$ cat config.mk
export PLATFORM = ihp-sg13g2
export DESIGN_NAME = tone_bank
export DESIGN_NICKNAME = d
export VERILOG_FILES = /design/src/rtl/tone_bank.sv
export SDC_FILE = /design/constraint.sdc
export NUM_CORES = 1
export LEC_CHECK = 0
export BUFFER_PORTS_ARGS = -buffer_cell sg13g2_buf_2
export CORE_AREA = 25 25 319 249
export DETAILED_ROUTE_END_ITERATION = 10
export DIE_AREA = 0 0 344 274
export PLACE_DENSITY = 0.87
export SYNTH_ARGS = -nofsm -noshare
export SYNTH_HDL_FRONTEND = slang
export SYNTH_SLANG_ARGS = --single-unit
$ cat constraint.sdc
create_clock -name i_clk -period 7 [get_ports i_clk]
set_input_delay 0.35 -clock i_clk [delete_from_list [all_inputs] [get_ports i_clk]]
set_output_delay 0.35 -clock i_clk [all_outputs]
set_load 0.05 [all_outputs]
$ cat src/rtl/tone_bank.sv
// Polyphonic phase-accumulator oscillator bank.
// One voice is visited per cycle during a mix pass; the mono mix is sent to both channels.
module tone_bank #(
    parameter int VOICES   = 8,
    parameter int PHASE_W  = 24,
    parameter int FCW_W    = 16,
    parameter int SAMPLE_W = 16
) (
    input  logic                        i_clk,
    input  logic                        i_rst_n,
    input  logic                        i_wr_en,
    input  logic [$clog2(VOICES)-1:0]   i_wr_voice,
    input  logic [FCW_W-1:0]            i_wr_fcw,
    input  logic [1:0]                  i_wr_wave,
    input  logic                        i_wr_gate,
    input  logic                        i_sample_req,
    output logic [2*SAMPLE_W-1:0]       o_sample,
    output logic                        o_valid,
    output logic                        o_busy
);

    localparam int IDX_W = $clog2(VOICES);
    localparam int ACC_W = SAMPLE_W + IDX_W;

    localparam logic [IDX_W-1:0] LAST_IDX = IDX_W'(VOICES - 1);
    localparam logic [SAMPLE_W-1:0] SQ_POS = {1'b0, {(SAMPLE_W-1){1'b1}}};
    localparam logic [SAMPLE_W-1:0] SQ_NEG = ~SQ_POS + SAMPLE_W'(1);

    typedef enum logic [1:0] {
        IDLE,
        ACCUM,
        DONE
    } state_t;

    state_t state_q, state_nxt;

    logic [IDX_W-1:0]        idx_q, idx_nxt;
    logic signed [ACC_W-1:0] acc_q, acc_nxt;
    logic                    visit;
    logic                    last_visit;

    logic [FCW_W-1:0]   fcw_q   [VOICES];
    logic [1:0]         wave_q  [VOICES];
    logic               gate_q  [VOICES];
    logic [PHASE_W-1:0] phase_q [VOICES];

    logic [SAMPLE_W-1:0] cur_wave;
    logic [ACC_W-1:0]    cur_ext;
    logic [SAMPLE_W-1:0] mix;

    function automatic logic [SAMPLE_W-1:0] wave_of(
        input logic [1:0]         sel,
        input logic [PHASE_W-1:0] p
    );
        logic [SAMPLE_W-1:0] t;
        logic [SAMPLE_W-1:0] u;
        logic [SAMPLE_W-1:0] r;
        t = p[PHASE_W-1 -: SAMPLE_W];
        u = p[PHASE_W-1] ? ~p[PHASE_W-2 -: SAMPLE_W]
                         :  p[PHASE_W-2 -: SAMPLE_W];
        r = '0;
        unique case (sel)
            2'd0: r = {~t[SAMPLE_W-1], t[SAMPLE_W-2:0]};
            2'd1: r = p[PHASE_W-1] ? SQ_NEG : SQ_POS;
            2'd2: r = {~u[SAMPLE_W-1], u[SAMPLE_W-2:0]};
            default: r = '0;
        endcase
        return r;
    endfunction

    // Waveform of the voice under visit, sign-extended into the accumulator.
    assign cur_wave   = wave_of(wave_q[idx_q], phase_q[idx_q]);
    assign cur_ext    = {{IDX_W{cur_wave[SAMPLE_W-1]}}, cur_wave};
    assign last_visit = (state_q == ACCUM) && (idx_q == LAST_IDX);
    assign mix        = acc_nxt[ACC_W-1:IDX_W];

    // Next-state and mix-pass datapath decode.
    always_comb begin
        state_nxt = state_q;
        idx_nxt   = idx_q;
        acc_nxt   = acc_q;
        visit     = 1'b0;
        unique case (state_q)
            IDLE: begin
                if (i_sample_req) begin
                    acc_nxt   = '0;
                    idx_nxt   = '0;
                    state_nxt = ACCUM;
                end
            end
            ACCUM: begin
                visit = 1'b1;
                if (gate_q[idx_q]) begin
                    acc_nxt = acc_q + $signed(cur_ext);
                end
                if (idx_q == LAST_IDX) begin
                    state_nxt = DONE;
                end else begin
                    idx_nxt = idx_q + IDX_W'(1);
                end
            end
            DONE: begin
                state_nxt = IDLE;
            end
            default: begin
                state_nxt = IDLE;
            end
        endcase
    end

    // FSM state, voice index and mix accumulator.
    always_ff @(posedge i_clk or negedge i_rst_n) begin
        if (!i_rst_n) begin
            state_q <= IDLE;
            idx_q   <= '0;
            acc_q   <= '0;
        end else begin
            state_q <= state_nxt;
            idx_q   <= idx_nxt;
            acc_q   <= acc_nxt;
        end
    end

    // Output sample is captured with the final voice so it is stable during DONE.
    always_ff @(posedge i_clk or negedge i_rst_n) begin
        if (!i_rst_n) begin
            o_sample <= '0;
        end else if (last_visit) begin
            o_sample <= {mix, mix};
        end
    end

    // Voice control registers from the write port.
    always_ff @(posedge i_clk or negedge i_rst_n) begin
        if (!i_rst_n) begin
            for (int v = 0; v < VOICES; v++) begin
                fcw_q[v]  <= '0;
                wave_q[v] <= '0;
                gate_q[v] <= 1'b0;
            end
        end else if (i_wr_en) begin
            fcw_q[i_wr_voice]  <= i_wr_fcw;
            wave_q[i_wr_voice] <= i_wr_wave;
            gate_q[i_wr_voice] <= i_wr_gate;
        end
    end

    // Phase advance on visit; a fresh gate-on restarts the voice at phase 0.
    always_ff @(posedge i_clk or negedge i_rst_n) begin
        if (!i_rst_n) begin
            for (int v = 0; v < VOICES; v++) begin
                phase_q[v] <= '0;
            end
        end else begin
            if (visit) begin
                phase_q[idx_q] <= gate_q[idx_q]
                                ? phase_q[idx_q] + PHASE_W'(fcw_q[idx_q])
                                : '0;
            end
            if (i_wr_en && i_wr_gate && !gate_q[i_wr_voice]) begin
                phase_q[i_wr_voice] <= '0;
            end
        end
    end

    assign o_busy  = (state_q == ACCUM);
    assign o_valid = (state_q == DONE);

endmodule

Word-level counts from Yosys, hierarchy flattened:

Index checks and enable logic that the tools add are counted.

* add/subtract/negate cells: 3
* multiply operators: 0
* divide/modulo/power cells: 0
* magnitude comparators: 4
* eq/ne operators: 9
* shifts and indexed selects: 0
* muxes and demuxes: 45
* bitwise operators: 7
* reductions and logical operators: 12

Operators by type and width (number)
* 192-bit two-way mux: 2
* 192-bit bitwise AND: 1
* 192-bit bitwise mux: 1
* 192-bit NOT: 1
* 24-bit demux with 3-bit select: 2
* 128-bit bitwise mux: 1
* 24-bit two-way mux: 5
* 16-bit two-way mux: 5
* 24-bit binary-select mux with 3-bit select: 1
* 16-bit binary-select mux with 3-bit select: 1
* 16-bit demux with 3-bit select: 1
* 16-bit case mux with 3 select lines: 1
* 19-bit two-way mux: 2
* 19-bit case mux with 2 select lines: 1
* 24-bit by 16-bit adder with 24-bit output: 1
* 19-bit by 16-bit adder with 19-bit output: 1
* 16-bit bitwise mux: 1
* 16-bit NOT: 1
* 2-bit two-way mux: 5
* 8-bit bitwise mux: 1
* 4-bit >= comparator, second input constant: 2
* 4-bit by 1-bit less-than comparator with 1-bit output, second input constant: 2
* 3-bit NOT with 4-bit output: 2
* 1-bit binary-select mux with 3-bit select: 2
* 20 further kinds: 37

* register bits after elaboration: 400
* latch bits: 0
* memory bits (writable): 0
* bits in read-only memories: 0
* input port bits: 26
* output and inout port bits: 34
* word-level logic and storage cells: 117
* memories: 0

Depth between registers and ports, before layout:

Gate-level depths: netlist (run 1).

* depth after elaboration: 11
* depth in mapped cells: 24
* mapped depth without buffers: 15

Least setup slack after synthesis (run 1):

No wires, ideal clock.

* path type: register -> register
* start: register idx_q[0]
* end: register o_sample[23]
* library setup time: 0.132 ns
* arrival: 2.597 ns
* required time: 6.868 ns
* slack: 4.271 ns
* cell stages (with the launch flop): 21
* path buffers: 6
* period minus slack after synthesis: 2.729 ns
* path through: dfrbpq_1 > buf_16 > buf_16 > mux2_2 > a221oi_1 > buf_8 > a221oi_1 > buf_4 > nor4_2 > o21ai_1 > a21oi_2 > buf_8 > a221oi_1 > or3_1 > buf_4 > nand2b_1 > a221oi_1 > nor4_1 > nor4_2 > or4_1 > nand4_1

* word-level cells in the longest chain between the ends: 10
* elaborated cells on any way between the ends: 22
* those cells by class: add/sub: 1; eq/ne: 3; mux: 14; bitwise: 2; reduce/logical: 2

Ends and longest elaborated chain
* start, declared: RTL line 37 `logic [IDX_W-1:0] idx_q, idx_nxt;`
* start signal, assigned: RTL line 119 `idx_q <= idx_nxt;`
* 3-bit NOT with 4-bit output (implied by the code): RTL line 72, 93
* 24-bit binary-select mux with 3-bit select: RTL line 72 `assign cur_wave = wave_of(wave_q[idx_q], phase_q[idx_q]);`
* 24-bit two-way mux (implied by the code) (2 in a row): RTL line 72
* 16-bit NOT: RTL line 59 `u = p[PHASE_W-1] ? ~p[PHASE_W-2 -: SAMPLE_W]`
* 16-bit two-way mux: RTL line 59
* 16-bit case mux with 3 select lines: RTL line 62 `unique case (sel)`
* 19-bit by 16-bit adder with 19-bit output: RTL line 94 `acc_nxt = acc_q + $signed(cur_ext);`
* 19-bit two-way mux: RTL line 93 `if (gate_q[idx_q]) begin`
* 19-bit case mux with 2 select lines: RTL line 83 `unique case (state_q)`
* end signal, assigned: RTL line 129 `o_sample <= {mix, mix};`
* end, declared: RTL line 17 `output logic [2*SAMPLE_W-1:0] o_sample,`

Parallel ways exist; a longest one is shown, timed or not. The select of a mux whose other input is x is not followed.
A chain may end at the register's enable or synchronous reset.

Final worst setup path (run 1):

* start: register idx_q[0]
* end: register acc_q[17]

* word-level cells in the longest chain between the ends: 11
* elaborated cells on any way between the ends: 22
* those cells by class: add/sub: 1; eq/ne: 2; mux: 14; bitwise: 4; reduce/logical: 1

Ends and longest elaborated chain
* 3-bit NOT with 4-bit output (implied by the code) *: RTL line 72, 93
* 24-bit binary-select mux with 3-bit select: RTL line 72
* 24-bit two-way mux (implied by the code) (2 in a row): RTL line 72
* 16-bit NOT: RTL line 59
* 16-bit two-way mux: RTL line 59
* 1-bit NOT: RTL line 65 `2'd2: r = {~u[SAMPLE_W-1], u[SAMPLE_W-2:0]};`
* 16-bit case mux with 3 select lines: RTL line 62
* 19-bit by 16-bit adder with 19-bit output: RTL line 94
* 19-bit two-way mux *: RTL line 93
* 19-bit case mux with 2 select lines *: RTL line 83
* via acc_nxt[17]: RTL line 38 `logic signed [ACC_W-1:0] acc_q, acc_nxt;`
* end signal, assigned: RTL line 120 `acc_q <= acc_nxt;`
* end, declared: RTL line 38

The timed path passes the listed nets; every way through them passes the cells marked *. The select of a mux whose other input is x is not followed.

==> results.ini, run 1 <==
[die]
dieArea_um2=94260
ios=60
tap_cells=0
die_w_um=344
die_h_um=274
rows=58
core-area_um2=64300
initial_utilization_pct=59.89

[detailed_routing]
remaining_drc_errors=0
ant_nets=0
routedWlPerCell_um=37.24
via_per_inst=7.600
drt-initial-drc-count=1436
wl_metal3_mm=38.02
dr.max_layer_used=Metal5
dr_wl_metal4_mm=5.197
wl_mm=82.57
metal2Wirelength_mm=38.89
num_vias=16850
dr.pass1.iters=5

[clocking]
cts_max_level=3
postCtsSetupRepairBufs=0
cts_tree=done
cts_buffers=57
path_clk_slew_ns=0.03
cts_resized=0
clock-sinks=384
clk_latency_ns=0.28
cts_hold_buf=0
root_buffer=buf_16
cts_buffer_depth=3

[grt]
first_global_vias=16790
antenna_found_initial=0
track_usage_pct=11.13
grt_max_degree=9
grt_pass1_wl_mm=125.7
overflow=0

[synthesis]
netlist_instances=2152
syn_area_per_cell_um2=17.89
yosysTopAreaCell=dfrbpq_1
synth-seq-cells=384
synth_cell_type_count=39
syn-cell-area_um2=38510
syn-num-nets=2178
synth_top_cell_area_share_pct=48.85
synth.most_common_cell=dfrbpq_1
synth_common_cells=384 x dfrbpq_1, 233 x mux2_1, 213 x nand2_1
ys_dominant_reg_cell=dfrbpq_1
ys.warnings.count=1
ys_seq_area_share_pct=48.85
synth_area_leaders=dfrbpq_1 49%, mux2_1 11%, mux4_1 5.2%

[critical_path]
crit_path_start=idx_q[0]
required_ns=7.16
cp_slowest_cell=a221oi_1
worstSetupStartpointType=flip-flop
path_max_fanout=7
critical-path-max-stage-delay_ns=0.32
path_common_cell=buf_1
r2r-start=idx_q[0]
cpLargestDelayFamily=compound AO/OA/AOI/OAI gates
reg2regPathDepth=19
crit_buf_inv=5
crit_chain=buf_1, buf_1, buf_1, buf_1, buf_1, mux4_1, mux2_1, xor2_1, a22oi_1, o21ai_1, a21oi_2, a21o_1, a221oi_1, o21ai_1, o21ai_1, a21oi_1, a22oi_1, a21o_1, a21o_1
end_kind=flip-flop
worstSetupPathType=flip-flop to flip-flop
cp.arrival_ns=4.47
r2r_setup_slack_ns=2.68
r2r-end=acc_q[17]

[cells_and_area]
nFillCells=2862
final_cell_count_no_fill=2217
drive_gt1_share_pct=6.585
diodes=0
synthToLayoutAreaGrowth_pct=5.753
num-nets-final=2245

[timing]
finalSetupViolCount=0
slew_viol_final=0
fin_crit_sh_pct=61.70
max_slew.worst_pin.slew_ns=0.7338
period_needed_ns=4.319
setup_tns_ns=0
hold_viol=0
drv_fanout=0
slew_headroom_pct=70.73
max_freq_mhz=231.5
skew_ns=0.008794
rsz0062_at_grt=false

[run]
drv_cap=0

[worst_hold_path]
whs_path_depth=2
hold-path-endpoint=phase_q[69]
min_from=phase_q[69]
hold_path_class=flip-flop to flip-flop

[power]
irDropWorstVdd_mv=4.620
p_leak_nw=1784
pwr_density_cell_nw_per_um2=239.9

[placed_design]
dp_hpwl_mm=61.89
place.gp.congestion=0.4972
port_buffers=59
place_inst=2160

[outcome]
outcome=finished clean

==> worst max-delay path by stage <==
stage / to / cells after the start
after floorplan: o_sample[23] / 20
after global placement: o_sample[28] / 19
after detailed placement: o_sample[28] / 19
after CTS: o_sample[28] / 19
after global routing: o_sample[28] / 19
final: acc_q[17] / 19
==> final cells by class <==
cell class,instances,area (um^2),share of cell area (%)
multi-input cells,1440,16880,41.45
flip-flops and latches,384,18810,46.19
inverters,57,315.7,0.7752
repair buffers,279,2132,5.235
clock buffers,57,2586,6.349
==> metal layers <==
metal | global-route usage (%) | vias up
Metal1 | - | 7912
Metal4 | 0.5822 | 35
Metal3 | 18.77 | 828
Metal5 | 0.1344 | -
Metal2 | 25.67 | 8075
==> registers in the layout, indices dropped and copies added, names as in the netlist <==
name / cells
acc_q: 19
fcw_q: 128
gate_q: 8
idx_q: 3
o_sample: 16
phase_q: 192
state_q: 2
wave_q: 16
==> worst min-delay path: stages (launching register included) <==
cell	delay (ns)
dfrbpq_1	0.17
nand3_1	0.04
o21ai_1	0.04
==> power breakdown <==
group | internal, mW | switching [mW]
combinational | 1.44 | 2.30
sequential | 3.92 | 0.285
clock | 1.18 | 0.643
==> stage by stage <==
stage / worst slack [ns] / hold slack, ns / power, mW / cell area [um^2] / util [%]
after global placement: 2.984 / 0.2711 / 7.637 / 38140 / 59.31
after CTS: 2.742 / 0.2789 / 9.652 / 40720 / 63.34
final: 2.681 / 0.2856 / 9.769 / 40720 / 63.34
after detailed placement: 2.773 / 0.2767 / 7.815 / 38140 / 59.31
after floorplan: 4.271 / 0.2623 / 7.076 / 38510 / -
after global routing: 2.404 / 0.2905 / 10.14 / 40720 / 63.34
==> cell usage in the layout, fill, tap and decap left out, types with 6 or more instances in the layout <==
cell type and n:
a21o_1 18, a21oi_1 132, a221oi_1 22, a22oi_1 72
and2_1 27, buf_1 220, buf_16 57, buf_2 59
dfrbpq_1 384, inv_1 54, mux2_1 233, mux4_1 53
nand2_1 213, nand2_2 6, nand2b_1 22, nand3_1 88
nand3b_1 7, nand4_1 10, nor2_1 204, nor2b_1 12
nor3_1 20, nor4_1 13, nor4_2 6, o21ai_1 168
or2_1 28, or3_1 9, xnor2_1 32, xor2_1 18
==> cells by family (layout without fill, tap and decap cells) <==
kind of cell	count (synthesis)	after routing	share of synthesized area (%)
simple gates	686	686	14.96
compound gates	417	417	10.71
flops	384	384	48.85
buf+inv	328	393	7.318
mux	287	287	16.28
xor+xnor	50	50	1.885
Note: power is estimated with default switching activity, not from simulation.
==> run 2, diff against run 1 <==
==> constraint.sdc (replaced) <==
create_clock -name i_clk -period 4.3 [get_ports i_clk]
set_input_delay 0.215 -clock i_clk [delete_from_list [all_inputs] [get_ports i_clk]]
set_output_delay 0.215 -clock i_clk [all_outputs]
set_load 0.05 [all_outputs]
==> run 2 against run 1 <==
  * Critical path depth is 1 lower
  * Global-route usage rose by 0.12 points
  * Clock power increased by 63%
  * Clock-buffer cell count stayed put
  * Via count up 1.3%
  * Sequential cell count unchanged
  * Core utilization up 0.070 points
  * Die area unchanged
  * Hold slack lost 0.13 ns
  * Highest routed layer unchanged
  * Total power grew 63%
==> results.ini, run 2 (synthesized netlist as in run 1, its figures left out) <==
[outcome]
outcome=finished clean  ; unchanged

[clocking]
clk_latency_ns=0.28  ; about the same
path_clk_slew_ns=0.03  ; about the same
cts_resized=0  ; unchanged
cts_tree=done  ; unchanged
cts_max_level=3  ; unchanged
postCtsSetupRepairBufs=0  ; unchanged
root_buffer=buf_16  ; unchanged
clock-sinks=384  ; unchanged
cts_hold_buf=0  ; unchanged
cts_buffer_depth=3  ; unchanged
cts_buffers=57  ; unchanged

[timing]
drv_fanout=0  ; unchanged
max_slew.worst_pin.slew_ns=0.6037  ; was 0.7338 ns
finalSetupViolCount=0  ; unchanged
setup_ws_ns=0.3447  ; was 2.681 ns
period_needed_ns=3.955  ; was 4.319 ns
setup_tns_ns=0  ; unchanged
fin_crit_sh_pct=91.98  ; was 61.70%
slew_viol_final=0  ; unchanged
slew_headroom_pct=75.92  ; was 70.73%
max_freq_mhz=252.8  ; was 231.5 MHz
hold_viol=0  ; unchanged
whs_ns=0.1587  ; was 0.2856 ns
skew_ns=0.006914  ; was 0.008794 ns
rsz0062_at_grt=false  ; unchanged

[placed_design]
place_inst=2165  ; was 2160
port_buffers=59  ; unchanged
dp_slack_ns=0.4993  ; was 2.773 ns
place.gp.congestion=0.5022  ; was 0.4972
dp_hpwl_mm=61.69  ; was 61.89 mm
dpl_cell_area_um2=38180  ; was 38140 um^2

[die]
die_h_um=274  ; unchanged
die_w_um=344  ; unchanged
dieArea_um2=94260  ; unchanged
initial_utilization_pct=59.89  ; unchanged
core-area_um2=64300  ; unchanged
rows=58  ; unchanged
tap_cells=0  ; unchanged
ios=60  ; unchanged

[critical_path]
end_kind=flip-flop  ; unchanged
required_ns=4.46  ; was 7.16 ns
path_max_fanout=8  ; was 7
worstSetupPathType=flip-flop to flip-flop  ; unchanged
r2r-start=idx_q[0]  ; unchanged
cp.arrival_ns=4.11  ; was 4.47 ns
r2r_setup_slack_ns=0.34  ; was 2.68 ns
worstSetupStartpointType=flip-flop  ; unchanged
r2r-end=acc_q[17]  ; unchanged
reg2regPathDepth=18  ; was 19

[detailed_routing]
dr.pass1.iters=5  ; unchanged
routedWlPerCell_um=37.40  ; was 37.24 um
ant_nets=0  ; unchanged
wl_mm=83.09  ; was 82.57 mm
via_per_inst=7.680  ; was 7.600
drt-initial-drc-count=1274  ; was 1436
num_vias=17070  ; was 16850
remaining_drc_errors=0  ; unchanged

[cells_and_area]
num-nets-final=2250  ; was 2245
regMostFlops=phase_q  ; unchanged
layout_commonest_cell=dfrbpq_1  ; unchanged
design_area_um2=40770  ; was 40720 um^2
synthToLayoutAreaGrowth_pct=5.871  ; was 5.753%
diodes=0  ; unchanged
largestRegisters=phase_q x192, fcw_q x128, acc_q x19  ; unchanged
layout_common_cells=384 x dfrbpq_1, 233 x mux2_1, 220 x buf_1, 213 x nand2_1, 204 x nor2_1  ; unchanged
largest_reg_flops=192  ; unchanged
final_cell_count_no_fill=2222  ; was 2217
post-route-util_pct=63.41  ; was 63.34%
drive_gt1_share_pct=6.796  ; was 6.585%

[grt]
overflow=0  ; unchanged
first_global_vias=16970  ; was 16790
antenna_found_initial=0  ; unchanged
grt_pass1_wl_mm=127.1  ; was 125.7 mm
grt_max_degree=9  ; unchanged
track_usage_pct=11.25  ; was 11.13%

[power]
total_power_mw=15.94  ; was 9.769 mW
irDropWorstVdd_mv=24.67  ; was 4.620 mV
pwr_density_cell_nw_per_um2=390.9  ; was 239.9 nW/um^2
p_leak_nw=1760  ; was 1784 nW

[worst_hold_path]
hold_path_class=input port to asynchronous set/reset pin  ; was flip-flop to flip-flop

[run]
drv_cap=0  ; unchanged

run 2: cell count changes in the layout (fill, tap and decap cells not counted), sizes merged:
cell	change
buf	+5
run 2: how the worst max path moves through the flow:
stage | from | end | slack, ns | depth (start not counted)
global route | idx_q[1] | o_sample[28] | 0.09 | 19
global placement | idx_q[0] | o_sample[28] | 0.73 | 17
detailed placement | idx_q[0] | o_sample[28] | 0.50 | 17
floorplan | idx_q[0] | o_sample[23] | 1.57 | 20
finish | idx_q[0] | acc_q[17] | 0.34 | 18
CTS | idx_q[0] | o_sample[28] | 0.46 | 17
run 2: layer usage:
metal   global-route usage [%]  up-vias  share of wire (%)  routed length, um
Metal5                       0        -               0.22                180
Metal4                  0.5155       23                6.6               5513
Metal3                   18.96      920                 47              38680
Metal2                   26.19     8200                 47              38720
Metal1                       -     7922                  -                  -
run 2: report_power, final:
part           switching, mW  internal [mW]  total (mW)
logic                   3.75           2.35        6.10
registers              0.473           6.39        6.86
clock network           1.05           1.93        2.98
total                   5.27           10.7        15.9
run 2: area by class of cell:
cell class / instances / area (um^2)
Timing Repair Buffer: 284 / 2177
Inverter: 57 / 315.7
Multi-Input combinational cell: 1440 / 16880
Fill cell: 2954 / 23530
Sequential cell: 384 / 18810
Clock buffer: 57 / 2586
run 2: critical path: stages (launching register included):
cell and delay, ns:
dfrbpq_1 0.31, buf_1 0.23, buf_1 0.21, buf_1 0.32, mux4_1 0.33, mux2_1 0.25, nand2b_1 0.13, nor4_1 0.18
or4_1 0.19, xnor2_1 0.08, a221oi_1 0.14, nand3_1 0.10, a221oi_1 0.26, o21ai_1 0.28, o21ai_1 0.21, a21oi_1 0.16
a22oi_1 0.17, a21o_1 0.16, a21o_1 0.11
